This run uses the IHP SG13G2 PDK with a modified .lib file. The gates' delay, capacitance and power values were changed, so the results differ from those of the original IHP SG13G2. The other PDK files (.lef, .gds, wire RC) are unchanged.

**src/rtl/ps2_mouse_pkt.sv**
```systemverilog
// ---------------------------------------------------------------------------
// ps2_mouse_pkt
//
// Packet assembler and byte buffer that sits between the PS/2 mouse receiver
// and the SMC "read from mouse buffer" I2C register. Raw received bytes are
// framed into movement packets. Byte 0 must have bit 3 set to be accepted as
// the start of a packet. A packet becomes visible to the reader only after
// its last byte arrives, so the I2C host never sees a partial packet.
//
// Packet length is 3 bytes by default. Defining the macro PS2_MOUSE_WHEEL_EN
// selects the 4-byte IntelliMouse format: a fourth state S_B3 is built, and
// the Z/wheel byte is buffered without any check.
//
// Parameters
//   BITDEPTH    buffer holds 2**BITDEPTH bytes (must be >= 3)
//   TIMEOUT_US  inter-byte gap, in ck1us pulses, that aborts a partial
//               packet (1..4095)
//
// Ports
//   clk6x       in   system clock (48 MHz)
//   resetn      in   asynchronous active-low reset
//   ck1us       in   1 us strobe, one clock wide
//   rx_byte_i   in   received byte from the PS/2 port
//   rx_v_i      in   rx_byte_i valid, one clock wide
//   clear_i     in   synchronous flush of buffer and assembler
//   rd_data_o   out  byte at the buffer head, 8'h00 when empty
//   rd_deq_i    in   consume the head byte (ignored when empty)
//   empty_o     out  no committed byte available
//   drop_cnt_o  out  packets dropped for lack of space, saturating
//   sync_err_o  out  one-clock pulse when a byte-0 candidate fails sync
// ---------------------------------------------------------------------------
module ps2_mouse_pkt #(
  parameter int BITDEPTH   = 4,
  parameter int TIMEOUT_US = 2000
) (
  input  logic       clk6x,
  input  logic       resetn,
  input  logic       ck1us,
  input  logic [7:0] rx_byte_i,
  input  logic       rx_v_i,
  input  logic       clear_i,
  output logic [7:0] rd_data_o,
  input  logic       rd_deq_i,
  output logic       empty_o,
  output logic [7:0] drop_cnt_o,
  output logic       sync_err_o
);

  localparam int DEPTH = 1 << BITDEPTH;
  localparam int PW    = BITDEPTH + 1;

`ifdef PS2_MOUSE_WHEEL_EN
  localparam int PKTLEN = 4;
`else
  localparam int PKTLEN = 3;
`endif

  localparam logic [PW-1:0] PTR_ONE   = PW'(1);
  localparam logic [PW:0]   DEPTH_W   = (PW+1)'(DEPTH);
  localparam logic [PW:0]   PKTLEN_W  = (PW+1)'(PKTLEN);
  localparam logic [11:0]   TMO_LAST  = 12'(TIMEOUT_US - 1);

  typedef enum logic [1:0] {
    S_B0,
    S_B1,
    S_B2
`ifdef PS2_MOUSE_WHEEL_EN
    , S_B3
`endif
  } state_t;

`ifdef PS2_MOUSE_WHEEL_EN
  localparam state_t S_LAST = S_B3;
`else
  localparam state_t S_LAST = S_B2;
`endif

  // -------------------------------------------------------------------------
  // State
  // -------------------------------------------------------------------------
  state_t          r_state;
  state_t          w_state_nxt;

  logic [PW-1:0]   r_rd_ptr;      // next byte handed to the reader
  logic [PW-1:0]   r_commit_ptr;  // end of the last complete packet
  logic [PW-1:0]   r_stage_ptr;   // end of the packet being assembled
  logic            r_drop;        // current packet is being discarded
  logic [7:0]      r_drop_cnt;
  logic            r_sync_err;
  logic [11:0]     r_tmo_cnt;
  logic [7:0]      r_mem [DEPTH];

  // -------------------------------------------------------------------------
  // Derived conditions
  // -------------------------------------------------------------------------
  logic [PW-1:0]   w_used;
  logic [PW:0]     w_free;
  logic            w_space_ok;
  logic            w_empty;
  logic            w_last;
  logic            w_tmo_hit;

  // Occupancy counts staged bytes too, so a new packet is only started when
  // all of it is guaranteed to fit in front of unread data.
  assign w_used     = r_stage_ptr - r_rd_ptr;
  assign w_free     = DEPTH_W - {1'b0, w_used};
  assign w_space_ok = (w_free >= PKTLEN_W);
  assign w_empty    = (r_rd_ptr == r_commit_ptr);
  assign w_last     = (r_state == S_LAST);

  // Abort on the ck1us pulse that makes the gap reach TIMEOUT_US, so the
  // state is back in S_B0 on the following cycle. A byte arriving on the
  // same cycle restarts the gap instead.
  assign w_tmo_hit  = (r_state != S_B0) && ck1us && !rx_v_i &&
                      (r_tmo_cnt == TMO_LAST);

  // -------------------------------------------------------------------------
  // FSM: state register
  // -------------------------------------------------------------------------
  // NOTE: sequential state uses non-blocking assignments so every register
  // samples pre-edge values regardless of process evaluation order.
  always_ff @(posedge clk6x or negedge resetn) begin
    if (!resetn) r_state <= S_B0;
    else         r_state <= w_state_nxt;
  end

  // -------------------------------------------------------------------------
  // FSM: next-state logic
  // -------------------------------------------------------------------------
  // NOTE: every combinational output gets a default before any branch, so no
  // path leaves it unassigned and no latch is inferred.
  always_comb begin
    w_state_nxt = r_state;
    if (clear_i) begin
      w_state_nxt = S_B0;
    end else if (rx_v_i) begin
      case (r_state)
        S_B0:    if (rx_byte_i[3]) w_state_nxt = S_B1;
        S_B1:    w_state_nxt = S_B2;
`ifdef PS2_MOUSE_WHEEL_EN
        S_B2:    w_state_nxt = S_B3;
        S_B3:    w_state_nxt = S_B0;
`else
        S_B2:    w_state_nxt = S_B0;
`endif
        default: w_state_nxt = S_B0;
      endcase
    end else if (w_tmo_hit) begin
      w_state_nxt = S_B0;
    end
  end

  // -------------------------------------------------------------------------
  // FSM: output decode
  // -------------------------------------------------------------------------
  logic w_wr;          // store rx_byte_i at stage_ptr
  logic w_start_keep;  // accepted byte 0, packet will be stored
  logic w_start_drop;  // accepted byte 0, no room: discard whole packet
  logic w_commit;      // last byte of a stored packet
  logic w_drop_done;   // last byte of a discarded packet
  logic w_sync_bad;    // byte-0 candidate without the sync bit
  logic w_abort;       // gap timeout, roll the staged bytes back

  always_comb begin
    w_wr         = 1'b0;
    w_start_keep = 1'b0;
    w_start_drop = 1'b0;
    w_commit     = 1'b0;
    w_drop_done  = 1'b0;
    w_sync_bad   = 1'b0;
    w_abort      = 1'b0;
    if (!clear_i) begin
      if (rx_v_i) begin
        if (r_state == S_B0) begin
          if (!rx_byte_i[3]) begin
            w_sync_bad = 1'b1;
          end else if (w_space_ok) begin
            w_wr         = 1'b1;
            w_start_keep = 1'b1;
          end else begin
            w_start_drop = 1'b1;
          end
        end else begin
          w_wr = !r_drop;
          if (w_last) begin
            w_commit    = !r_drop;
            w_drop_done = r_drop;
          end
        end
      end else begin
        w_abort = w_tmo_hit;
      end
    end
  end

  // -------------------------------------------------------------------------
  // Pointers
  // -------------------------------------------------------------------------
  // Commit and dequeue touch different pointers, so both apply when they
  // coincide. A flush collapses the reader and stager onto the commit point,
  // which drops every committed byte as well as the packet in progress.
  always_ff @(posedge clk6x or negedge resetn) begin
    if (!resetn) begin
      r_rd_ptr     <= '0;
      r_commit_ptr <= '0;
      r_stage_ptr  <= '0;
    end else if (clear_i) begin
      r_rd_ptr    <= r_commit_ptr;
      r_stage_ptr <= r_commit_ptr;
    end else begin
      if (rd_deq_i && !w_empty) r_rd_ptr <= r_rd_ptr + PTR_ONE;

      if (w_abort)   r_stage_ptr <= r_commit_ptr;
      else if (w_wr) r_stage_ptr <= r_stage_ptr + PTR_ONE;

      // The last byte is written this cycle, so the commit point lands one
      // past the current stage pointer.
      if (w_commit) r_commit_ptr <= r_stage_ptr + PTR_ONE;
    end
  end

  // -------------------------------------------------------------------------
  // Packet bookkeeping, status outputs and gap timer
  // -------------------------------------------------------------------------
  always_ff @(posedge clk6x or negedge resetn) begin
    if (!resetn) begin
      r_drop     <= 1'b0;
      r_drop_cnt <= 8'h00;
      r_sync_err <= 1'b0;
      r_tmo_cnt  <= 12'd0;
    end else begin
      if (w_start_drop)      r_drop <= 1'b1;
      else if (w_start_keep) r_drop <= 1'b0;

      if (w_drop_done && (r_drop_cnt != 8'hFF)) r_drop_cnt <= r_drop_cnt + 8'd1;

      r_sync_err <= w_sync_bad;

      if (clear_i || rx_v_i || w_tmo_hit) r_tmo_cnt <= 12'd0;
      else if ((r_state != S_B0) && ck1us) r_tmo_cnt <= r_tmo_cnt + 12'd1;
    end
  end

  // -------------------------------------------------------------------------
  // Byte storage
  // -------------------------------------------------------------------------
  // NOTE: the storage array is deliberately not reset; the pointers alone
  // decide which entries are meaningful, and a reset-free array maps onto
  // plain RAM.
  always_ff @(posedge clk6x) begin
    if (w_wr) r_mem[r_stage_ptr[BITDEPTH-1:0]] <= rx_byte_i;
  end

  assign rd_data_o  = w_empty ? 8'h00 : r_mem[r_rd_ptr[BITDEPTH-1:0]];
  assign empty_o    = w_empty;
  assign drop_cnt_o = r_drop_cnt;
  assign sync_err_o = r_sync_err;

endmodule

```
**config.mk**
```make
export PLATFORM = ihp-sg13g2
export DESIGN_NAME = ps2_mouse_pkt
export DESIGN_NICKNAME = d
export VERILOG_FILES = /design/src/rtl/ps2_mouse_pkt.sv
export SDC_FILE = /design/constraint.sdc
export NUM_CORES = 1
export LEC_CHECK = 0
export BUFFER_PORTS_ARGS = -buffer_cell sg13g2_buf_2
export CORE_ASPECT_RATIO = 1.75
export CORE_MARGIN = 20
export CORE_UTILIZATION = 55
export DETAILED_ROUTE_END_ITERATION = 8
export GPL_TIMING_DRIVEN = 0
export LIB_FILES = /design/modified/sg13g2_stdcell_typ_1p20V_25C.lib
export PLACE_DENSITY = 0.75
export SKIP_CTS_REPAIR_TIMING = 1
export SLEW_MARGIN = 20
export SYNTH_ARGS = -nofsm -noshare
export SYNTH_HDL_FRONTEND = slang
export SYNTH_SLANG_ARGS = --single-unit
```
**constraint.sdc**
```tcl
create_clock -name clk6x -period 3 [get_ports clk6x]
set_clock_uncertainty 0.05 [all_clocks]
set_input_delay 0.15 -clock clk6x [delete_from_list [all_inputs] [get_ports clk6x]]
set_output_delay 0.15 -clock clk6x [all_outputs]
set_load 0.005 [all_outputs]
```
**ihp-sg13g2_excerpts/config.mk**
```make
# Excerpt of ihp-sg13g2/config.mk
# The design's config.mk overrides what is set with ?=.
export DONT_USE_CELLS += \
sg13g2_lgcp_1 \
sg13g2_sighold \
sg13g2_slgcp_1 \
sg13g2_dfrbp_2
export IO_PLACER_V ?= Metal2
export IO_PLACER_H ?= Metal3
export MIN_ROUTING_LAYER    ?= Metal2
export MAX_ROUTING_LAYER    ?= Metal5
```
**ihp-sg13g2_excerpts/tech.lef**
```lef
# Excerpt of ihp-sg13g2/lef/sg13g2_tech.lef
LAYER Metal1
  TYPE ROUTING ;
  DIRECTION HORIZONTAL ;
  PITCH 0.42 ;
  WIDTH 0.16 ;
END Metal1
LAYER Metal2
  TYPE ROUTING ;
  DIRECTION VERTICAL ;
  PITCH 0.48 ;
  WIDTH 0.20 ;
END Metal2
LAYER Metal3
  TYPE ROUTING ;
  DIRECTION HORIZONTAL ;
  PITCH 0.42 ;
  WIDTH 0.20 ;
END Metal3
LAYER Metal4
  TYPE ROUTING ;
  DIRECTION VERTICAL ;
  PITCH 0.48 ;
  WIDTH 0.20 ;
END Metal4
LAYER Metal5
  TYPE ROUTING ;
  DIRECTION HORIZONTAL ;
  PITCH 0.42 ;
  WIDTH 0.20 ;
END Metal5
# Excerpt of ihp-sg13g2/lef/sg13g2_stdcell.lef
SITE CoreSite
  CLASS CORE ;
  SIZE 0.48 BY 3.78 ;
END CoreSite
```
**ihp-sg13g2_excerpts/setRC.tcl**
```tcl
# Excerpt of ihp-sg13g2/setRC.tcl
# kohm/um and pF/um, for estimates until the routed wires are extracted.
set_layer_rc -layer Metal2 -resistance 2.53519E-03 -capacitance 1.69121E-04
set_layer_rc -layer Metal3 -resistance 1.54329E-03 -capacitance 1.82832E-04
set_layer_rc -layer Metal4 -resistance 6.31424E-04 -capacitance 1.66454E-04
set_layer_rc -layer Metal5 -resistance 6.84051E-04 -capacitance 8.57431E-05
set_wire_rc -signal -resistance 2.07259E-03 -capacitance 1.73072E-04
set_wire_rc -clock -resistance 2.48603E-03 -capacitance 1.44812E-04
```
**ihp-sg13g2_excerpts/modified/cells.lib**
```liberty
/* modified .lib: these are not the original PDK's values */
/* Excerpt of the modified library that the flow read. Cells: for some kinds of gate, the type with
   the most total area after synthesis of the first run. Some cells of the worst setup path after
   synthesis of the first run are included. Some of that path's arcs have their delay table, with
   only the index points near the path's slews and loads. Of an arc's conditions, only those that
   set its delay on the path are kept. The other tables are samples, cut to their first index
   points. Everything else is left out. */
/* /design/modified/sg13g2_stdcell_typ_1p20V_25C.lib (modified) */
library (sg13g2_stdcell_typ_1p20V_25C) {
  delay_model : table_lookup;
  capacitive_load_unit (1,pf);
  leakage_power_unit : "1pW";
  time_unit : "1ns";
  voltage_unit : "1V";
  input_threshold_pct_fall : 50;
  input_threshold_pct_rise : 50;
  nom_voltage : 1.2;
  output_threshold_pct_fall : 50;
  output_threshold_pct_rise : 50;
  slew_lower_threshold_pct_fall : 20;
  slew_lower_threshold_pct_rise : 20;
  slew_upper_threshold_pct_fall : 80;
  slew_upper_threshold_pct_rise : 80;
  power_lut_template (POWER_7x7ds1) {
    variable_1 : input_transition_time;
    variable_2 : total_output_net_capacitance;
  }
  lu_table_template (TIMING_DELAY_7x7ds1) {
    variable_1 : input_net_transition;
    variable_2 : total_output_net_capacitance;
  }
  power_lut_template (passive_POWER_7x1ds1) {
    variable_1 : input_transition_time;
  }
  cell (sg13g2_a21o_1) {
    area : 12.7008;
    pin (X) {
      direction : "output";
      function : "((A1*A2)+B1)";
      max_capacitance : 0.3;
      timing () {
        related_pin : "A1";
        timing_sense : positive_unate;
        timing_type : combinational;
        when : "!B1";
        cell_rise (TIMING_DELAY_7x7ds1) {
          index_1 ("0.0186, 0.0966");
          index_2 ("0.001, 0.0234");
          values ( \
            "0.112268, 0.210529", \
            "0.162134, 0.260568" \
          );
        }
      }
    }
    pin (A1) {
      direction : "input";
      capacitance : 0.00230994;
    }
    pin (A2) {
      direction : "input";
      capacitance : 0.00238624;
    }
    pin (B1) {
      direction : "input";
      capacitance : 0.00223689;
    }
  }
  cell (sg13g2_a21oi_2) {
    area : 14.5152;
    cell_leakage_power : 325.103;
    pin (Y) {
      direction : "output";
      function : "!((A1*A2)+B1)";
      max_capacitance : 0.6;
    }
    pin (A1) {
      direction : "input";
      capacitance : 0.00494108;
    }
    pin (A2) {
      direction : "input";
      capacitance : 0.00516824;
    }
    pin (B1) {
      direction : "input";
      capacitance : 0.00479409;
    }
  }
  cell (sg13g2_and4_1) {
    area : 14.5152;
    cell_leakage_power : 200.52;
    pin (X) {
      direction : "output";
      function : "(A*B*C*D)";
      max_capacitance : 0.3;
      timing () {
        related_pin : "A";
        timing_sense : positive_unate;
        timing_type : combinational;
        cell_rise (TIMING_DELAY_7x7ds1) {
          index_1 ("0.0186, 0.0966");
          index_2 ("0.001, 0.0234, 0.039");
          values ( \
            "0.134264, 0.232047, 0.285817", \
            "0.169755, 0.268347, 0.322022" \
          );
        }
      }
    }
    pin (A) {
      direction : "input";
      capacitance : 0.002038;
    }
    pin (B) {
      direction : "input";
      capacitance : 0.00214638;
    }
    pin (C) {
      direction : "input";
      capacitance : 0.00214242;
    }
    pin (D) {
      direction : "input";
      capacitance : 0.00214927;
    }
  }
  cell (sg13g2_buf_1) {
    area : 7.2576;
    cell_leakage_power : 123.555;
    pin (X) {
      direction : "output";
      function : "A";
      max_capacitance : 0.3;
      internal_power () {
        related_pin : "A";
        rise_power (POWER_7x7ds1) {
          index_1 ("0.0186, 0.0966, 0.174");
          index_2 ("0.001, 0.0234, 0.039");
          values ( \
            "0.0093145, 0.0099828, 0.00996564", \
            "0.00887217, 0.00941995, 0.00954513", \
            "0.0089341, 0.00933594, 0.00934999" \
          );
        }
      }
    }
    pin (A) {
      direction : "input";
      capacitance : 0.0026708;
    }
  }
  cell (sg13g2_buf_4) {
    area : 14.5152;
    pin (X) {
      direction : "output";
      function : "A";
      max_capacitance : 1.2;
      timing () {
        related_pin : "A";
        timing_sense : positive_unate;
        timing_type : combinational;
        cell_fall (TIMING_DELAY_7x7ds1) {
          index_1 ("0.0186, 0.0966, 0.174");
          index_2 ("0.001, 0.0936");
          values ( \
            "0.0524535, 0.106383", \
            "0.0838699, 0.138646", \
            "0.104601, 0.16113" \
          );
        }
      }
    }
    pin (A) {
      direction : "input";
      capacitance : 0.00436854;
    }
  }
  cell (sg13g2_dfrbpq_1) {
    area : 48.9888;
    cell_leakage_power : 622.83;
    pin (Q) {
      direction : "output";
      function : "IQ";
      max_capacitance : 0.3;
      timing () {
        related_pin : "CLK";
        timing_sense : non_unate;
        timing_type : rising_edge;
        cell_rise (TIMING_DELAY_7x7ds1) {
          index_1 ("0.0186, 0.0966, 0.174");
          index_2 ("0.001, 0.0234");
          values ( \
            "0.171943, 0.243712", \
            "0.213271, 0.285672", \
            "0.241507, 0.313775" \
          );
        }
      }
    }
    pin (CLK) {
      direction : "input";
      capacitance : 0.00238192;
      internal_power () {
        rise_power (passive_POWER_7x1ds1) {
          index_1 ("0.0186, 0.0966");
          values ( \
            "0.0151341, 0.0146049" \
          );
        }
      }
    }
    pin (D) {
      direction : "input";
      capacitance : 0.00122087;
    }
    pin (RESET_B) {
      direction : "input";
      capacitance : 0.00437453;
    }
    ff (IQ,IQN) {
      clear : "RESET_B'";
      clocked_on : "CLK";
      next_state : "D";
    }
  }
  cell (sg13g2_inv_1) {
    area : 5.4432;
    cell_leakage_power : 78.754;
    pin (Y) {
      direction : "output";
      function : "!(A)";
      max_capacitance : 0.3;
      timing () {
        related_pin : "A";
        timing_sense : negative_unate;
        timing_type : combinational;
        cell_rise (TIMING_DELAY_7x7ds1) {
          index_1 ("0.0186, 0.0966");
          index_2 ("0.001, 0.0234");
          values ( \
            "0.0255002, 0.105272", \
            "0.0493934, 0.15795" \
          );
        }
      }
    }
    pin (A) {
      direction : "input";
      capacitance : 0.0029248;
    }
  }
  cell (sg13g2_mux2_1) {
    area : 18.144;
    cell_leakage_power : 571.506;
    pin (X) {
      direction : "output";
      function : "(!S*A0)+(S*A1)";
      max_capacitance : 0.3;
      timing () {
        related_pin : "S";
        timing_sense : negative_unate;
        timing_type : combinational;
        when : "(A0 * !A1)";
        cell_fall (TIMING_DELAY_7x7ds1) {
          index_1 ("0.0186, 0.0966");
          index_2 ("0.001, 0.0234, 0.039");
          values ( \
            "0.158012, 0.23334, 0.274525", \
            "0.196071, 0.271317, 0.31264" \
          );
        }
      }
      internal_power () {
        related_pin : "S";
        rise_power (POWER_7x7ds1) {
          index_1 ("0.0186, 0.0966, 0.174");
          index_2 ("0.001, 0.0234, 0.039");
          values ( \
            "0.014069, 0.0146589, 0.0147015", \
            "0.0139274, 0.0144874, 0.014578", \
            "0.0138791, 0.0143293, 0.0144248" \
          );
        }
      }
    }
    pin (A0) {
      direction : "input";
      capacitance : 0.00250249;
    }
    pin (A1) {
      direction : "input";
      capacitance : 0.00259615;
    }
    pin (S) {
      direction : "input";
      capacitance : 0.00454528;
    }
  }
  cell (sg13g2_nand2_1) {
    area : 7.2576;
    cell_leakage_power : 108.869;
    pin (Y) {
      direction : "output";
      function : "!(A*B)";
      max_capacitance : 0.3;
    }
    pin (A) {
      direction : "input";
      capacitance : 0.00230874;
    }
    pin (B) {
      direction : "input";
      capacitance : 0.0023825;
    }
  }
  cell (sg13g2_nand3_1) {
    area : 9.072;
    pin (Y) {
      direction : "output";
      function : "!(A*B*C)";
      max_capacitance : 0.3;
      timing () {
        related_pin : "C";
        timing_sense : negative_unate;
        timing_type : combinational;
        cell_fall (TIMING_DELAY_7x7ds1) {
          index_1 ("0.0186, 0.0966");
          index_2 ("0.001, 0.0234");
          values ( \
            "0.0805831, 0.271443", \
            "0.116879, 0.315506" \
          );
        }
      }
    }
    pin (A) {
      direction : "input";
      capacitance : 0.00230382;
    }
    pin (B) {
      direction : "input";
      capacitance : 0.00240759;
    }
    pin (C) {
      direction : "input";
      capacitance : 0.00238334;
    }
  }
  cell (sg13g2_nor2_1) {
    area : 7.2576;
    cell_leakage_power : 128.531;
    pin (Y) {
      direction : "output";
      function : "!(A+B)";
      max_capacitance : 0.3;
      timing () {
        related_pin : "A";
        timing_sense : negative_unate;
        timing_type : combinational;
        cell_rise (TIMING_DELAY_7x7ds1) {
          index_1 ("0.0186, 0.0966, 0.174");
          index_2 ("0.001, 0.0234, 0.039");
          values ( \
            "0.0608245, 0.25073, 0.380909", \
            "0.0951354, 0.295858, 0.426475", \
            "0.113779, 0.335234, 0.467518" \
          );
        }
      }
    }
    pin (A) {
      direction : "input";
      capacitance : 0.00291905;
    }
    pin (B) {
      direction : "input";
      capacitance : 0.0028023;
    }
  }
  cell (sg13g2_o21ai_1) {
    area : 9.072;
    cell_leakage_power : 298.87;
    pin (Y) {
      direction : "output";
      function : "!((A1+A2)*B1)";
      max_capacitance : 0.3;
      timing () {
        related_pin : "A1";
        timing_sense : negative_unate;
        timing_type : combinational;
        cell_rise (TIMING_DELAY_7x7ds1) {
          index_1 ("0.0186, 0.0966");
          index_2 ("0.001, 0.0234, 0.039");
          values ( \
            "0.0782046, 0.261644, 0.387251", \
            "0.111558, 0.299557, 0.425496" \
          );
        }
      }
    }
    pin (A1) {
      direction : "input";
      capacitance : 0.00354013;
    }
    pin (A2) {
      direction : "input";
      capacitance : 0.00350763;
    }
    pin (B1) {
      direction : "input";
      capacitance : 0.00337011;
    }
  }
  cell (sg13g2_or2_1) {
    area : 9.072;
    pin (X) {
      direction : "output";
      function : "(A+B)";
      max_capacitance : 0.3;
      timing () {
        related_pin : "A";
        timing_sense : positive_unate;
        timing_type : combinational;
        cell_rise (TIMING_DELAY_7x7ds1) {
          index_1 ("0.0966, 0.174, 0.3294");
          index_2 ("0.001, 0.0234, 0.039");
          values ( \
            "0.129072, 0.220839, 0.280849", \
            "0.162146, 0.255112, 0.315066", \
            "0.210019, 0.305602, 0.365414" \
          );
        }
      }
    }
    pin (A) {
      direction : "input";
      capacitance : 0.0025675;
    }
    pin (B) {
      direction : "input";
      capacitance : 0.002389;
    }
  }
  cell (sg13g2_or3_1) {
    area : 12.7008;
    cell_leakage_power : 163.377;
    pin (X) {
      direction : "output";
      function : "(A+B+C)";
      max_capacitance : 0.3;
    }
    pin (A) {
      direction : "input";
      capacitance : 0.002698;
    }
    pin (B) {
      direction : "input";
      capacitance : 0.00262874;
    }
    pin (C) {
      direction : "input";
      capacitance : 0.0024992;
    }
  }
  cell (sg13g2_tiehi) {
    area : 7.2576;
    cell_leakage_power : 68.518;
    pin (L_HI) {
      direction : "output";
      function : "1";
    }
  }
  cell (sg13g2_xnor2_1) {
    area : 14.5152;
    cell_leakage_power : 249.302;
    pin (Y) {
      direction : "output";
      function : "!(A^B)";
      max_capacitance : 0.3;
    }
    pin (A) {
      direction : "input";
      capacitance : 0.00539692;
    }
    pin (B) {
      direction : "input";
      capacitance : 0.00488478;
    }
  }
  cell (sg13g2_xor2_1) {
    area : 14.5152;
    pin (X) {
      direction : "output";
      function : "(A^B)";
      max_capacitance : 0.3;
      timing () {
        related_pin : "B";
        timing_sense : positive_unate;
        timing_type : combinational;
        when : "!A";
        cell_rise (TIMING_DELAY_7x7ds1) {
          index_1 ("0.0186, 0.0966, 0.174");
          index_2 ("0.001, 0.0234");
          values ( \
            "0.11154, 0.302987", \
            "0.158202, 0.352886", \
            "0.189927, 0.384724" \
          );
        }
      }
    }
    pin (A) {
      direction : "input";
      capacitance : 0.00551546;
    }
    pin (B) {
      direction : "input";
      capacitance : 0.00493019;
    }
  }
}
```
The following results are with the modified .lib, not the original.
Word level (Yosys, flattened, before mapping)
Memories as Yosys holds them, arrays and structs flattened.
Index checks and enable logic that the tools add are counted.

cells by class
  add/sub/neg operators = 6
  multiply operators = 0
  divide/modulo/power cells = 0
  order comparisons = 1
  eq/ne operators = 6
  shift-type cells = 0
  mux-type cells = 44
  bitwise operators = 1
  reductions and logical operators = 19

operators with widths
  operator                 number
  $mux W1                  31
  $mux W5                  5
  $mux W12                 2
  $add A12 B1 Y12 const B  1
  $eq A12 B11 Y1 const B   1
  $add A5 B1 Y5 const B    2
  $add A8 B1 Y8 const B    1
  $mux W2                  4
  $mux W8                  1
  $ne A8 B8 Y1 const B     1
  $reduce_bool A2 Y1       4
  $ge A6 B2 Y1 const B     1
  $reduce_bool A3 Y1       2
  $sub A5 B5 Y6 const A    1
  $eq A5 B5 Y1             1
  $logic_and A1 B1 Y1      5
  $sub A5 B5 Y5            1
  $ne A4 B4 Y1 const B     1
  $pmux W2 S2              1
  $reduce_and A2 Y1        2
  $logic_not A1 Y1         3
  $eq A2 B1 Y1 const B     1
  $eq A2 B2 Y1 const B     1
  $logic_not A2 Y1         1
  2 further kinds          3

storage, ports and cells
  flip-flop bits (word level) = 39
  bits in latches = 0
  RAM bits = 128
  bits in read-only memories = 0
  logic and storage cells = 86
  memories kept = 1

memories
  memory  depth  width  read ports  clocked after memory_dff  write ports  line  text
  r_mem   16     8      1           0                         1            91    logic [7:0] r_mem [DEPTH];

Logic depth before layout (Yosys ltp)
Gate-level depths: netlist of the first run.

  depth in word-level cells = 11
  mapped depth = 13

Worst setup path before layout of the first run
No wires, ideal clock.

  path type = flip-flop to flip-flop
  from = reg r_stage_ptr[3]
  to = mem r_mem[14][3]
  setup time = 136 ps
  data arrival time = 1829 ps
  path slack = 985 ps
  cell stages (with the launch flop) = 13
  path buffers = 4
  period minus slack after synthesis = 2015 ps
  path through = dfrbpq_1 -> xor2_1 -> or2_1 -> a21o_1 -> a21o_1 -> nand3_1 -> buf_2 -> a21o_1 -> buf_4 -> buf_16 -> a21oi_2 -> buf_8 -> mux2_1

between the ends
  cells in the longest elaborated chain, start to end = 10

ends and longest elaborated chain
  element                        line  text
  from (decl)                    86    logic [PW-1:0] r_stage_ptr;
  from (signal assigned)         209   r_stage_ptr <= r_commit_ptr;
  from (signal assigned)         213   if (w_abort) r_stage_ptr <= r_commit_ptr;
  from (signal assigned)         214   else if (w_wr) r_stage_ptr <= r_stage_ptr + PTR_ONE;
  $sub A5 B5 Y5                  105   assign w_used = r_stage_ptr - r_rd_ptr;
  $sub A5 B5 Y6                  106   assign w_free = DEPTH_W - {1'b0, w_used};
  $ge A6 B2 Y1                   107   assign w_space_ok = (w_free >= PKTLEN_W);
  $mux W1                        177   end else if (w_space_ok) begin
  $mux W1                        175   if (!rx_byte_i[3]) begin
  $mux W1                        174   if (r_state == S_B0) begin
  $mux W1                        173   if (rx_v_i) begin
  $mux W1                        172   if (!clear_i) begin
  $mux W1                        251   if (w_wr) r_mem[r_stage_ptr[BITDEPTH-1:0]] <= rx_byte_i;
  $mux W1 (not written as such)  251
  to (decl)                      91

Several ways; a longest one is shown, not always the timed one.

Final worst setup path of the first run
  from = reg r_rd_ptr[1]
  to = mem r_mem[13][3]

between the ends
  cells in the longest elaborated chain, start to end = 10

ends and longest elaborated chain
  element                        line  text
  from (decl)                    84    logic [PW-1:0] r_rd_ptr;
  from (signal assigned)         208   r_rd_ptr <= r_commit_ptr;
  from (signal assigned)         211   if (rd_deq_i && !w_empty) r_rd_ptr <= r_rd_ptr + PTR_ONE;
  $sub A5 B5 Y5                  105
  $sub A5 B5 Y6                  106
  $ge A6 B2 Y1                   107
  $mux W1                        177
  $mux W1                        175
  $mux W1                        174
  $mux W1                        173
  $mux W1                        172
  $mux W1                        251
  $mux W1 (not written as such)  251

No other way between the ends.

Use of the excerpt's cells after synthesis of the first run
instances and area
  cell type         number  total area (µm²)
  dfrbpq_1          167     8181.1
  mux2_1            135     2449.4
  buf_1             40      290.3
  xnor2_1           20      290.3
  nand2_1           37      268.5
  nand3_1           29      263.1
  nor2_1            35      254.0
  a21oi_2           17      246.8
  xor2_1            15      217.7
  o21ai_1           22      199.6
  a21o_1            6       76.2
  inv_1             10      54.4
  buf_4             3       43.5
  and4_1            2       29.0
  or3_1             2       25.4
  or2_1             1       9.1
  tiehi             1       7.3
  other types (15)  137     2478.5
  all cells         679     15384.3

Slew, load and delay along the worst setup path after synthesis of the first run
No wires, ideal clock.

launch
  path type = flip-flop to flip-flop
  launch clock arrival = 0.0000 ns

arcs
  cell type  pins    transitions  input slew (ns)  fanout  load capacitance (pF)  arc delay (ns)
  dfrbpq_1   CLK->Q  rise->rise   0.0000           5       0.0153                 0.2078
  xor2_1     B->X    rise->rise   0.0793           6       0.0172                 0.2882
  or2_1      A->X    rise->rise   0.2525           1       0.0024                 0.1923
  a21o_1     A2->X   rise->rise   0.0407           1       0.0023                 0.1365
  a21o_1     A1->X   rise->rise   0.0430           1       0.0025                 0.1343
  nand3_1    C->Y    rise->fall   0.0379           1       0.0030                 0.1071
  buf_2      A->X    fall->fall   0.0928           4       0.0095                 0.0901
  a21o_1     A1->X   fall->fall   0.0255           1       0.0042                 0.1442
  buf_4      A->X    fall->fall   0.0453           6       0.0452                 0.0891
  buf_16     A->X    fall->fall   0.0413           10      0.0509                 0.0696
  a21oi_2    A2->Y   fall->rise   0.0220           1       0.0103                 0.1105
  buf_8      A->X    rise->rise   0.1139           8       0.0367                 0.0953
  mux2_1     S->X    rise->fall   0.0300           1       0.0012                 0.1643

at the end point
  data arrival time = 1.8295 ns
  data required time = 2.8142 ns
  path slack = 0.9847 ns

The following results are with the modified .lib, not the original.
==> flow_metrics.tcl, run 1 <==
set metrics [dict create \
    outcome "complete, but fails checks" \
    failed_checks "fanout limit" \
    crit_path_start "r_rd_ptr[1]" \
    yosys.cell_types.count 32 \
    design.portCount 32 \
    timing.slew.headroom 0.828 \
    finalWorstPathRequiredPeriod_ps 2680 \
    worst_setup_path_end_kind "register" \
    drt_via_density 6.34 \
    route.detailed.drc 0 \
    synth.ff_latch_count 167 \
    reg2reg_slack_ps 320 \
    worstReg2RegEnd "r_mem[13][3]" \
    synth_area_mm2 0.0154 \
    post-dp-hpwl_um 22400 \
    gp_congestion 0.520 \
    final_layout_size_suffix_gt1_frac 0.128 \
    hold_violations_final 0 \
    port_buffers 24 \
    layout-area-overhead-vs-synth_pct 19.6 \
    htree_num_levels 5 \
    synth_area_per_cell_um2 22.7 \
    timing.max_cap.violations 0 \
    critPathKind "reg2reg" \
    critical_path.endpoint "r_mem[13][3]" \
    clk_sink_count 167 \
    detailedRoute.firstIterationViolations 391 \
    max_fanout_violation_count 1 \
    crit_share_post_route 0.893 \
    synth.yosys.seq_area_share 0.532 \
    synthCells 679 \
    worst_ep_required_time_ps 3130 \
    grt_max_degree 17 \
    vias_in_the_first_global_route 5981 \
    num_antenna_cells 0 \
    number_of_placement_rows 57 \
    die_area_mm2 0.0435 \
    fin_tns_setup_ps 0 \
    die_height_um 261 \
    cellLeakagePower_nw 863 \
    tap-cell-count 0 \
    worst-slew-pin-transition_ps 430 \
    worst-r2r-cell-count 15 \
    irDropWorstVdd_mv 15.1 \
    final_cells 929 \
    clock_tree.buffer_depth 3 \
    number_of_max_slew_violations_in_the_final_report 0 \
    clkSlewWorstSetupHoldPaths_ps 20 \
    crit_fanout 8 \
    core_region_area_mm2 0.0272 \
    crit_arrival_ps 2810 \
    r2r_start "r_rd_ptr[1]" \
    worst_setup_path_start_kind "register" \
    avgRoutedWirePerCell_um 32.3 \
    routed_wirelength_um 30000 \
    globalRouteOverflowTotal 0 \
    chipWidth_um 166 \
    buffer_type_at_the_clock_tree_root "sg13g2_buf_8" \
    tritoncts.num_buffers 49 \
    cellPowerDensity_mw_per_mm2 634 \
    max_clock_freq_ghz 0.373 \
    floorplan.initialDensity 0.566 \
    vias 5889 \
    drtAntennaViolNets 0 \
    grt_first_pass_wirelength_um 45400 \
    timing.hold.worst.class "in2reg" \
    postSynth.topFlopCell "sg13g2_dfrbpq_1" \
    nets 938 \
    report.final.setup_viol 0 \
    worst_skew_pair.late_latency_ps 320 \
    cts_tree "done" \
    ys.warnings.count 1 \
    placed_cell_count 872 \
    grt_setup_unrepaired "no" \
    drt_pre_antenna_iters 4 \
    initial_antenna_violation_count 0 \
    globalRouteTotalUtil 0.0942 \
]
==> layout make-up <==
type / instances / area, µm²
inverter: 10 / 54.4
timing repair buffer: 67 / 539
multi-input combinational: 435 / 6400
sequential: 167 / 8180
buffer: 66 / 738
fill: 1208 / 8800
clock buffer: 56 / 1550
tie: 128 / 929
==> cell usage after synthesis (2+ instances only) <==
library cell | instances | area share
sg13g2_xnor2_1 | 20 | 0.019
sg13g2_nor2_1 | 35 | 0.017
sg13g2_inv_1 | 10 | 0.0035
sg13g2_and2_1 | 3 | 0.0018
sg13g2_a21oi_2 | 17 | 0.016
sg13g2_mux2_1 | 135 | 0.16
sg13g2_xor2_1 | 15 | 0.014
sg13g2_nand2_1 | 37 | 0.017
sg13g2_nand2b_1 | 14 | 0.0083
sg13g2_buf_2 | 11 | 0.0065
sg13g2_buf_4 | 3 | 0.0028
sg13g2_or3_1 | 2 | 0.0017
sg13g2_a21oi_1 | 17 | 0.010
sg13g2_nor2b_1 | 19 | 0.011
sg13g2_a21o_1 | 6 | 0.0050
sg13g2_nor3_1 | 9 | 0.0053
sg13g2_buf_1 | 40 | 0.019
sg13g2_dfrbpq_1 | 167 | 0.53
sg13g2_nand4_1 | 11 | 0.0078
sg13g2_buf_8 | 11 | 0.017
sg13g2_mux4_1 | 34 | 0.084
sg13g2_nand3b_1 | 2 | 0.0017
sg13g2_and4_1 | 2 | 0.0019
sg13g2_o21ai_1 | 22 | 0.013
sg13g2_nand3_1 | 29 | 0.017
sg13g2_nor3_2 | 2 | 0.0021
==> worst min path at each step <==
stage	startpoint	end	slack (ps)	cells after the start
floorplan	resetn	drop_cnt_o[0]	210	0
global placement	drop_cnt_o[2]	drop_cnt_o[2]	290	1
detailed placement	r_mem[15][1]	r_mem[15][1]	290	1
CTS	rx_byte_i[3]	r_state[0]	-40	3
global route	rx_byte_i[1]	r_mem[9][1]	40	2
finish	rx_byte_i[1]	r_mem[9][1]	50	2
==> cell families after synthesis <==
group,after synthesis,share of synthesized area
AOI/OAI and AO/OA,63,0.0449
xor gates and xnor gates,35,0.0330
DFF,167,0.532
other,1,0.000472
buffers and inverters,76,0.0515
muxes,169,0.243
and+or+nand+nor,168,0.0948
==> placed cells by master, fill, tap and decap left out <==
cell / count
sg13g2_buf_1: 89
sg13g2_xnor2_1: 20
sg13g2_nand4_1: 11
sg13g2_dlygate4sd3_1: 1
sg13g2_a21oi_1: 17
sg13g2_buf_16: 17
sg13g2_nand2_1: 37
sg13g2_a21o_1: 6
sg13g2_mux4_1: 34
sg13g2_o21ai_1: 22
sg13g2_tiehi: 128
sg13g2_a21oi_2: 17
sg13g2_a221oi_1: 1
sg13g2_mux2_1: 135
sg13g2_dfrbpq_1: 167
sg13g2_nor4_1: 1
sg13g2_nor2b_1: 19
sg13g2_or3_1: 2
sg13g2_or2_1: 1
sg13g2_and4_1: 2
sg13g2_nor3_1: 9
sg13g2_and2_1: 3
sg13g2_buf_4: 3
sg13g2_and3_2: 1
sg13g2_inv_1: 10
sg13g2_buf_2: 35
sg13g2_nand2b_1: 14
sg13g2_nor2_1: 35
sg13g2_nor3_2: 2
sg13g2_nand3_1: 29
sg13g2_buf_8: 44
sg13g2_nand3b_1: 2
sg13g2_xor2_1: 15
==> critical path, stage by stage (launching register included) <==
cell and delay [ps]:
sg13g2_dfrbpq_1 180, sg13g2_buf_4 70, sg13g2_buf_1 180, sg13g2_nand2b_1 200
sg13g2_a21oi_2 240, sg13g2_a21oi_2 160, sg13g2_nor3_2 200, sg13g2_a21o_1 200
sg13g2_buf_1 80, sg13g2_a21o_1 160, sg13g2_buf_4 110, sg13g2_buf_16 70
sg13g2_buf_1 180, sg13g2_a21oi_2 180, sg13g2_buf_8 110, sg13g2_mux2_1 160
==> layer usage <==
layer | global-route usage | routed length [µm] | vias to the layer above
Metal5 | 0 | 1 | -
Metal4 | 0.00692 | 1780 | 2
Metal3 | 0.118 | 10800 | 226
Metal2 | 0.271 | 17400 | 2723
Metal1 | - | - | 2938
==> sequential cells by signal, indices dropped and copies added, names as in the netlist <==
register      count
r_rd_ptr          5
r_stage_ptr       5
r_tmo_cnt        12
r_drop            1
r_mem           128
r_state           2
sync_err_o        1
r_commit_ptr      5
drop_cnt_o        8
==> per-stage QoR <==
step / power, mW / hold slack (ps) / setup slack (ps) / instance area (µm²) / utilization
floorplan: 7.63 / 207 / 985 / 16300 / -
global placement: 8.14 / 292 / 694 / 16500 / 0.607
detailed placement: 8.31 / 293 / 327 / 16800 / 0.619
CTS: 11.7 / -35.2 / 303 / 18400 / 0.676
global route: 12.0 / 39.3 / 117 / 18400 / 0.676
finish: 11.7 / 51.6 / 321 / 18400 / 0.676
==> report_power, final <==
part           switching, mW  internal (mW)
Sequential             0.246           5.42
Clock                  0.750           2.62
Combinational          0.885           1.75
(Power assumes the default switching activity.)
==> run 2: changes to the inputs <==
--- a/config.mk
+++ b/config.mk
@@ -8,11 +8,11 @@
 export BUFFER_PORTS_ARGS = -buffer_cell sg13g2_buf_2
 export CORE_ASPECT_RATIO = 1.75
 export CORE_MARGIN = 20
-export CORE_UTILIZATION = 55
+export CORE_UTILIZATION = 54
 export DETAILED_ROUTE_END_ITERATION = 8
 export GPL_TIMING_DRIVEN = 0
 export LIB_FILES = /design/modified/sg13g2_stdcell_typ_1p20V_25C.lib
-export PLACE_DENSITY = 0.75
+export PLACE_DENSITY = 0.74
 export SKIP_CTS_REPAIR_TIMING = 1
 export SLEW_MARGIN = 20
 export SYNTH_ARGS = -nofsm -noshare
The following results are with the modified .lib, not the original.
==> run 2 against run 1 <==
  * The run still ends with fanout limit unresolved
  * First-iteration DRC count fell by 2.8%
  * Worst hold slack got worse by 26 ps
  * Global-route usage rose by 0.16 points
  * Combinational power barely moved
  * Clock power barely moved
==> flow_metrics.tcl, run 2 (same netlist as run 1, synthesis figures left out) <==
set metrics [dict create \
    hold_violations_final 0 \
    drt_pre_antenna_iters 5 \
    chipWidth_um 168 \
    worst_ep_required_time_ps 3130 \
    core_region_area_mm2 0.0279 \
    avgRoutedWirePerCell_um 33.0 \
    worst_setup_path_start_kind "register" \
    min_delay_worst_endpoint "r_state[0]" \
    post_route_standard_cell_area_excluding_fillers_mm2 0.0184 \
    timing.slew.headroom 0.826 \
    critPathKind "reg2reg" \
    cellLeakagePower_nw 910 \
    final_core_utilization 0.659 \
    crit_share_post_route 0.899 \
    nets 937 \
    final_layout_size_suffix_gt1_frac 0.128 \
    port_buffers 24 \
    route.detailed.drc 0 \
    tap-cell-count 0 \
    number_of_placement_rows 58 \
    cell_with_the_largest_stage_delay_on_the_worst_path "sg13g2_a21oi_2" \
    clkSlewWorstSetupHoldPaths_ps 20 \
    max_fanout_violation_count 1 \
    cts_tree "done" \
    grt_max_degree 17 \
    max_clock_freq_ghz 0.371 \
    hold_path_depth 3 \
    gp_congestion 0.494 \
    timing.hold.worst.class "in2reg" \
    die_area_mm2 0.0441 \
    timing.critical_path.buf_inv 7 \
    worst_setup_path_end_kind "register" \
    reg2reg_slack_ps 300 \
    crit_path_max_cell_delay_ps 260 \
    crit_fanout 8 \
    worstPathCellList "buf_4 > buf_1 > nand2b_1 > a21oi_2 > a21oi_2 > nor3_2 > a21o_1 > buf_1 > a21o_1 > buf_4 > buf_16 > buf_1 > a21oi_2 > buf_8 > mux2_1" \
    largest_register_ffs 128 \
    design.portCount 32 \
    globalRouteOverflowTotal 0 \
    globalRouteTotalUtil 0.0958 \
    drt_via_density 6.43 \
    finalWorstPathRequiredPeriod_ps 2700 \
    grt_first_pass_wirelength_um 46400 \
    num_antenna_cells 0 \
    number_of_max_slew_violations_in_the_final_report 0 \
    failed_checks "fanout limit" \
    fin_tns_setup_ps 0 \
    floorplan.initialDensity 0.552 \
    irDropWorstVdd_mv 9.71 \
    layout-area-overhead-vs-synth_pct 19.5 \
    timing.max_cap.violations 0 \
    worstReg2RegEnd "r_mem[11][5]" \
    dpl-instance-area_mm2 0.0168 \
    tritoncts.num_buffers 49 \
    report.final.setup_viol 0 \
    worst-r2r-cell-count 15 \
    worst_skew_pair.late_latency_ps 330 \
    final_common_cell "sg13g2_dfrbpq_1" \
    critPathTopFamily "compound AO/OA/AOI/OAI gates" \
    post-dp-hpwl_um 23000 \
    worst-slew-pin-transition_ps 436 \
    htree_num_levels 5 \
    die_height_um 263 \
    routed_wirelength_um 30600 \
    initial_antenna_violation_count 0 \
    fillCellCount 1286 \
    cellPowerDensity_mw_per_mm2 635 \
    mostFrequentLayoutCells "sg13g2_dfrbpq_1, sg13g2_mux2_1, sg13g2_tiehi" \
    grt_setup_unrepaired "no" \
    buffer_type_at_the_clock_tree_root "sg13g2_buf_8" \
    worst_hold_slack_ps 25.3 \
    min-delay-start "rx_byte_i[3]" \
    crit_arrival_ps 2830 \
    vias 5968 \
    vias_in_the_first_global_route 6057 \
    detailedRoute.firstIterationViolations 380 \
    r2r_start "r_rd_ptr[1]" \
    clk_sink_count 167 \
    clock_tree.buffer_depth 3 \
    outcome "complete, but fails checks" \
    drtAntennaViolNets 0 \
]
run 2: worst max-delay path by stage:
stage / startpoint / end / slack [ps] / depth (start not counted)
final: r_rd_ptr[1] / r_mem[11][5] / 300 / 15
after global routing: r_rd_ptr[1] / r_mem[0][2] / 150 / 15
after CTS: r_rd_ptr[1] / r_mem[15][2] / 310 / 15
after detailed placement: r_rd_ptr[1] / r_mem[13][0] / 340 / 15
after global placement: r_stage_ptr[3] / r_mem[9][1] / 670 / 11
after floorplan: r_stage_ptr[3] / r_mem[14][3] / 980 / 12
run 2: metal layers:
metal / up-vias / track usage / wire length (µm)
Metal1: 2943 / - / -
Metal2: 2801 / 0.273 / 17600
Metal3: 224 / 0.121 / 11000
Metal4: 0 / 0.0101 / 2060
Metal5: - / 0 / 0
run 2: final cells by class:
type                            count  area, µm²  area share
Buffer                             66        738      0.0402
Clock buffer                       56       1550      0.0846
Inverter                           10       54.4     0.00296
Multi-Input combinational cell    435       6400       0.348
Sequential cell                   167       8180       0.445
Tie cell                          128        929      0.0505
Timing Repair Buffer               66        523      0.0284
run 2: where the power goes:
group          switching (mW)  internal (mW)
combinational           0.895           1.75
clock                   0.753           2.62
sequential              0.249           5.42
total                    1.90           9.78
run 2: stage by stage:
step	power [mW]	setup slack [ps]	cells
6_report	11.7	304	928
5_1_grt	12.0	146	928
4_1_cts	11.7	314	928
3_5_place_dp	8.33	341	872
3_3_place_gp	8.14	672	830
2_1_floorplan	7.63	985	806
run 2: worst min-delay path, delay by kind of cell:
kind / cells / cell delay [ps]
and+or+nand+nor: 1 / 70
AOI/OAI and AO/OA: 1 / 70
buffers and inverters: 1 / 50
==> run 3: changes to the inputs <==
--- a/config.mk
+++ b/config.mk
@@ -12,7 +12,7 @@
 export DETAILED_ROUTE_END_ITERATION = 8
 export GPL_TIMING_DRIVEN = 0
 export LIB_FILES = /design/modified/sg13g2_stdcell_typ_1p20V_25C.lib
-export PLACE_DENSITY = 0.74
+export PLACE_DENSITY = 0.71
 export SKIP_CTS_REPAIR_TIMING = 1
 export SLEW_MARGIN = 20
 export SYNTH_ARGS = -nofsm -noshare
The following results are with the modified .lib, not the original.
==> run 3 against run 2 <==
  * The run still ends with fanout limit unresolved
  * Register-to-register slack lost 120 ps
  * First-iteration DRC count shrank 17%
  * Sequential cell count is the same
  * Clock power is essentially flat
  * Largest power group unchanged
  * Highest routed layer unchanged
==> flow_metrics.tcl, run 3 (same netlist as run 1, synthesis figures left out) <==
set metrics [dict create \
    timing.slew.headroom 0.762 \
    globalRouteTotalUtil 0.0941 \
    power.share.clock 0.289 \
    report.final.setup_viol 0 \
    drt_via_density 6.46 \
    worst_skew_pair.late_latency_ps 330 \
    vias_in_the_first_global_route 5983 \
    timing.max_cap.violations 0 \
    vias 5991 \
    total_power_mw 11.7 \
    max_fanout_violation_count 1 \
    finalWorstPathRequiredPeriod_ps 2820 \
    hold_violations_final 0 \
    worst-slew-pin-transition_ps 597 \
    gp_congestion 0.472 \
    number_of_max_slew_violations_in_the_final_report 0 \
    floorplan.initialDensity 0.552 \
    clk_sink_count 167 \
    tap-cell-count 0 \
    tritoncts.num_buffers 49 \
    design.portCount 32 \
    cts_tree "done" \
    min-delay-start "rx_v_i" \
    worst_ep_required_time_ps 3140 \
    post_route_standard_cell_area_excluding_fillers_mm2 0.0184 \
    outcome "complete, but fails checks" \
    hold_path_depth 3 \
    mostFrequentLayoutCells "sg13g2_dfrbpq_1, sg13g2_mux2_1, sg13g2_tiehi" \
    final_common_cell "sg13g2_dfrbpq_1" \
    final_layout_size_suffix_gt1_frac 0.128 \
    fillCellCount 1296 \
    fin_tns_setup_ps 0 \
    port_buffers 24 \
    die_height_um 263 \
    core_region_area_mm2 0.0279 \
    worst_setup_path_start_kind "register" \
    crit_share_post_route 0.938 \
    num_antenna_cells 0 \
    avgRoutedWirePerCell_um 33.0 \
    worst-r2r-cell-count 11 \
    buffer_type_at_the_clock_tree_root "sg13g2_buf_8" \
    p_sw_frac 0.162 \
    worst_setup_path_end_kind "register" \
    critPathKind "reg2reg" \
    largest_register_ffs 128 \
    metal3_wirelength_um 11000 \
    drtAntennaViolNets 0 \
    drt-metal2-wl_um 18100 \
    clock_tree.buffer_depth 3 \
    cell_internal_pwr_mw 9.79 \
    post-dp-hpwl_um 22900 \
    cellPowerDensity_mw_per_mm2 636 \
    failed_checks "fanout limit" \
    r2r_start "r_rd_ptr[3]" \
    power.switching_mw 1.89 \
    number_of_placement_rows 58 \
    grt_max_degree 17 \
    dpl-instance-area_mm2 0.0168 \
    cellLeakagePower_nw 905 \
    timing.hold.worst.class "in2reg" \
    initial_antenna_violation_count 0 \
    die_area_mm2 0.0441 \
    part_of_the_total_power_dissipated_in_sequential_elements 0.485 \
    irDropWorstVdd_mv 10.4 \
    crit_fanout 8 \
    final_core_utilization 0.659 \
    chipWidth_um 168 \
    layout-area-overhead-vs-synth_pct 19.4 \
    htree_num_levels 5 \
    max_clock_freq_ghz 0.355 \
    drt_pre_antenna_iters 4 \
    nets 936 \
    routed_wirelength_um 30600 \
    grt_first_pass_wirelength_um 45600 \
    grt_setup_unrepaired "no" \
    detailedRoute.firstIterationViolations 316 \
    route.detailed.drc 0 \
    clkSlewWorstSetupHoldPaths_ps 20 \
    reg2reg_slack_ps 180 \
    min_delay_worst_endpoint "sync_err_o" \
    routed-wl-metal4_um 1520 \
    share_comb_of_total_power 0.226 \
    worstReg2RegEnd "r_rd_ptr[4]" \
    crit_arrival_ps 2950 \
    globalRouteOverflowTotal 0 \
    worst_hold_slack_ps 45.9 \
]
==> run 3: layout make-up <==
cell class,instances,area [µm²],area share
clock buffer,56,1550,0.0846
multi-input combinational,435,6400,0.348
inverter,10,54.4,0.00296
sequential,167,8180,0.445
buffer,66,738,0.0402
tie,128,929,0.0506
timing repair buffer,65,515,0.0280
==> run 3: worst max path at each step <==
stage                         startpoint      endpoint  slack (ps)  depth (start not counted)
after floorplan           r_stage_ptr[3]  r_mem[14][3]         980                         12
after global placement       r_rd_ptr[3]   r_rd_ptr[4]         510                          9
after detailed placement     r_rd_ptr[3]   r_rd_ptr[4]         200                         11
after CTS                    r_rd_ptr[3]   r_rd_ptr[4]         180                         11
after global routing         r_rd_ptr[3]   r_rd_ptr[4]          40                         11
final                        r_rd_ptr[3]   r_rd_ptr[4]         180                         11
==> run 3: critical path: stages, from the launching register on <==
cell and delay (ps):
sg13g2_dfrbpq_1 200, sg13g2_buf_2 70, sg13g2_buf_1 250, sg13g2_xor2_1 270, sg13g2_nor3_1 100, sg13g2_buf_1 140, sg13g2_buf_1 230, sg13g2_nor2b_1 430
sg13g2_nand4_1 410, sg13g2_nor2_1 230, sg13g2_xnor2_1 200, sg13g2_o21ai_1 80
==> run 3: per-layer routing <==
layer / GRT usage / vias up / share of wire
Metal1: - / 2935 / -
Metal2: 0.273 / 2859 / 0.59
Metal3: 0.117 / 197 / 0.36
Metal4: 0.00704 / 0 / 0.050
Metal5: 0 / - / 0
==> run 3: power groups by stage <==
stage	Clock, mW	Combinational (mW)	Sequential, mW
6_report	3.38	2.63	5.67
5_1_grt	3.49	2.80	5.71
4_1_cts	3.39	2.64	5.66
3_5_place_dp	0	2.61	5.69
3_3_place_gp	0	2.47	5.65
2_1_floorplan	0	2.05	5.59
==> run 3: through the flow <==
stage                     setup WS [ps]  cells
final                               185    927
after global routing               40.9    927
after floorplan                     985    806
after detailed placement            197    871
after global placement              513    830
after CTS                           176    927
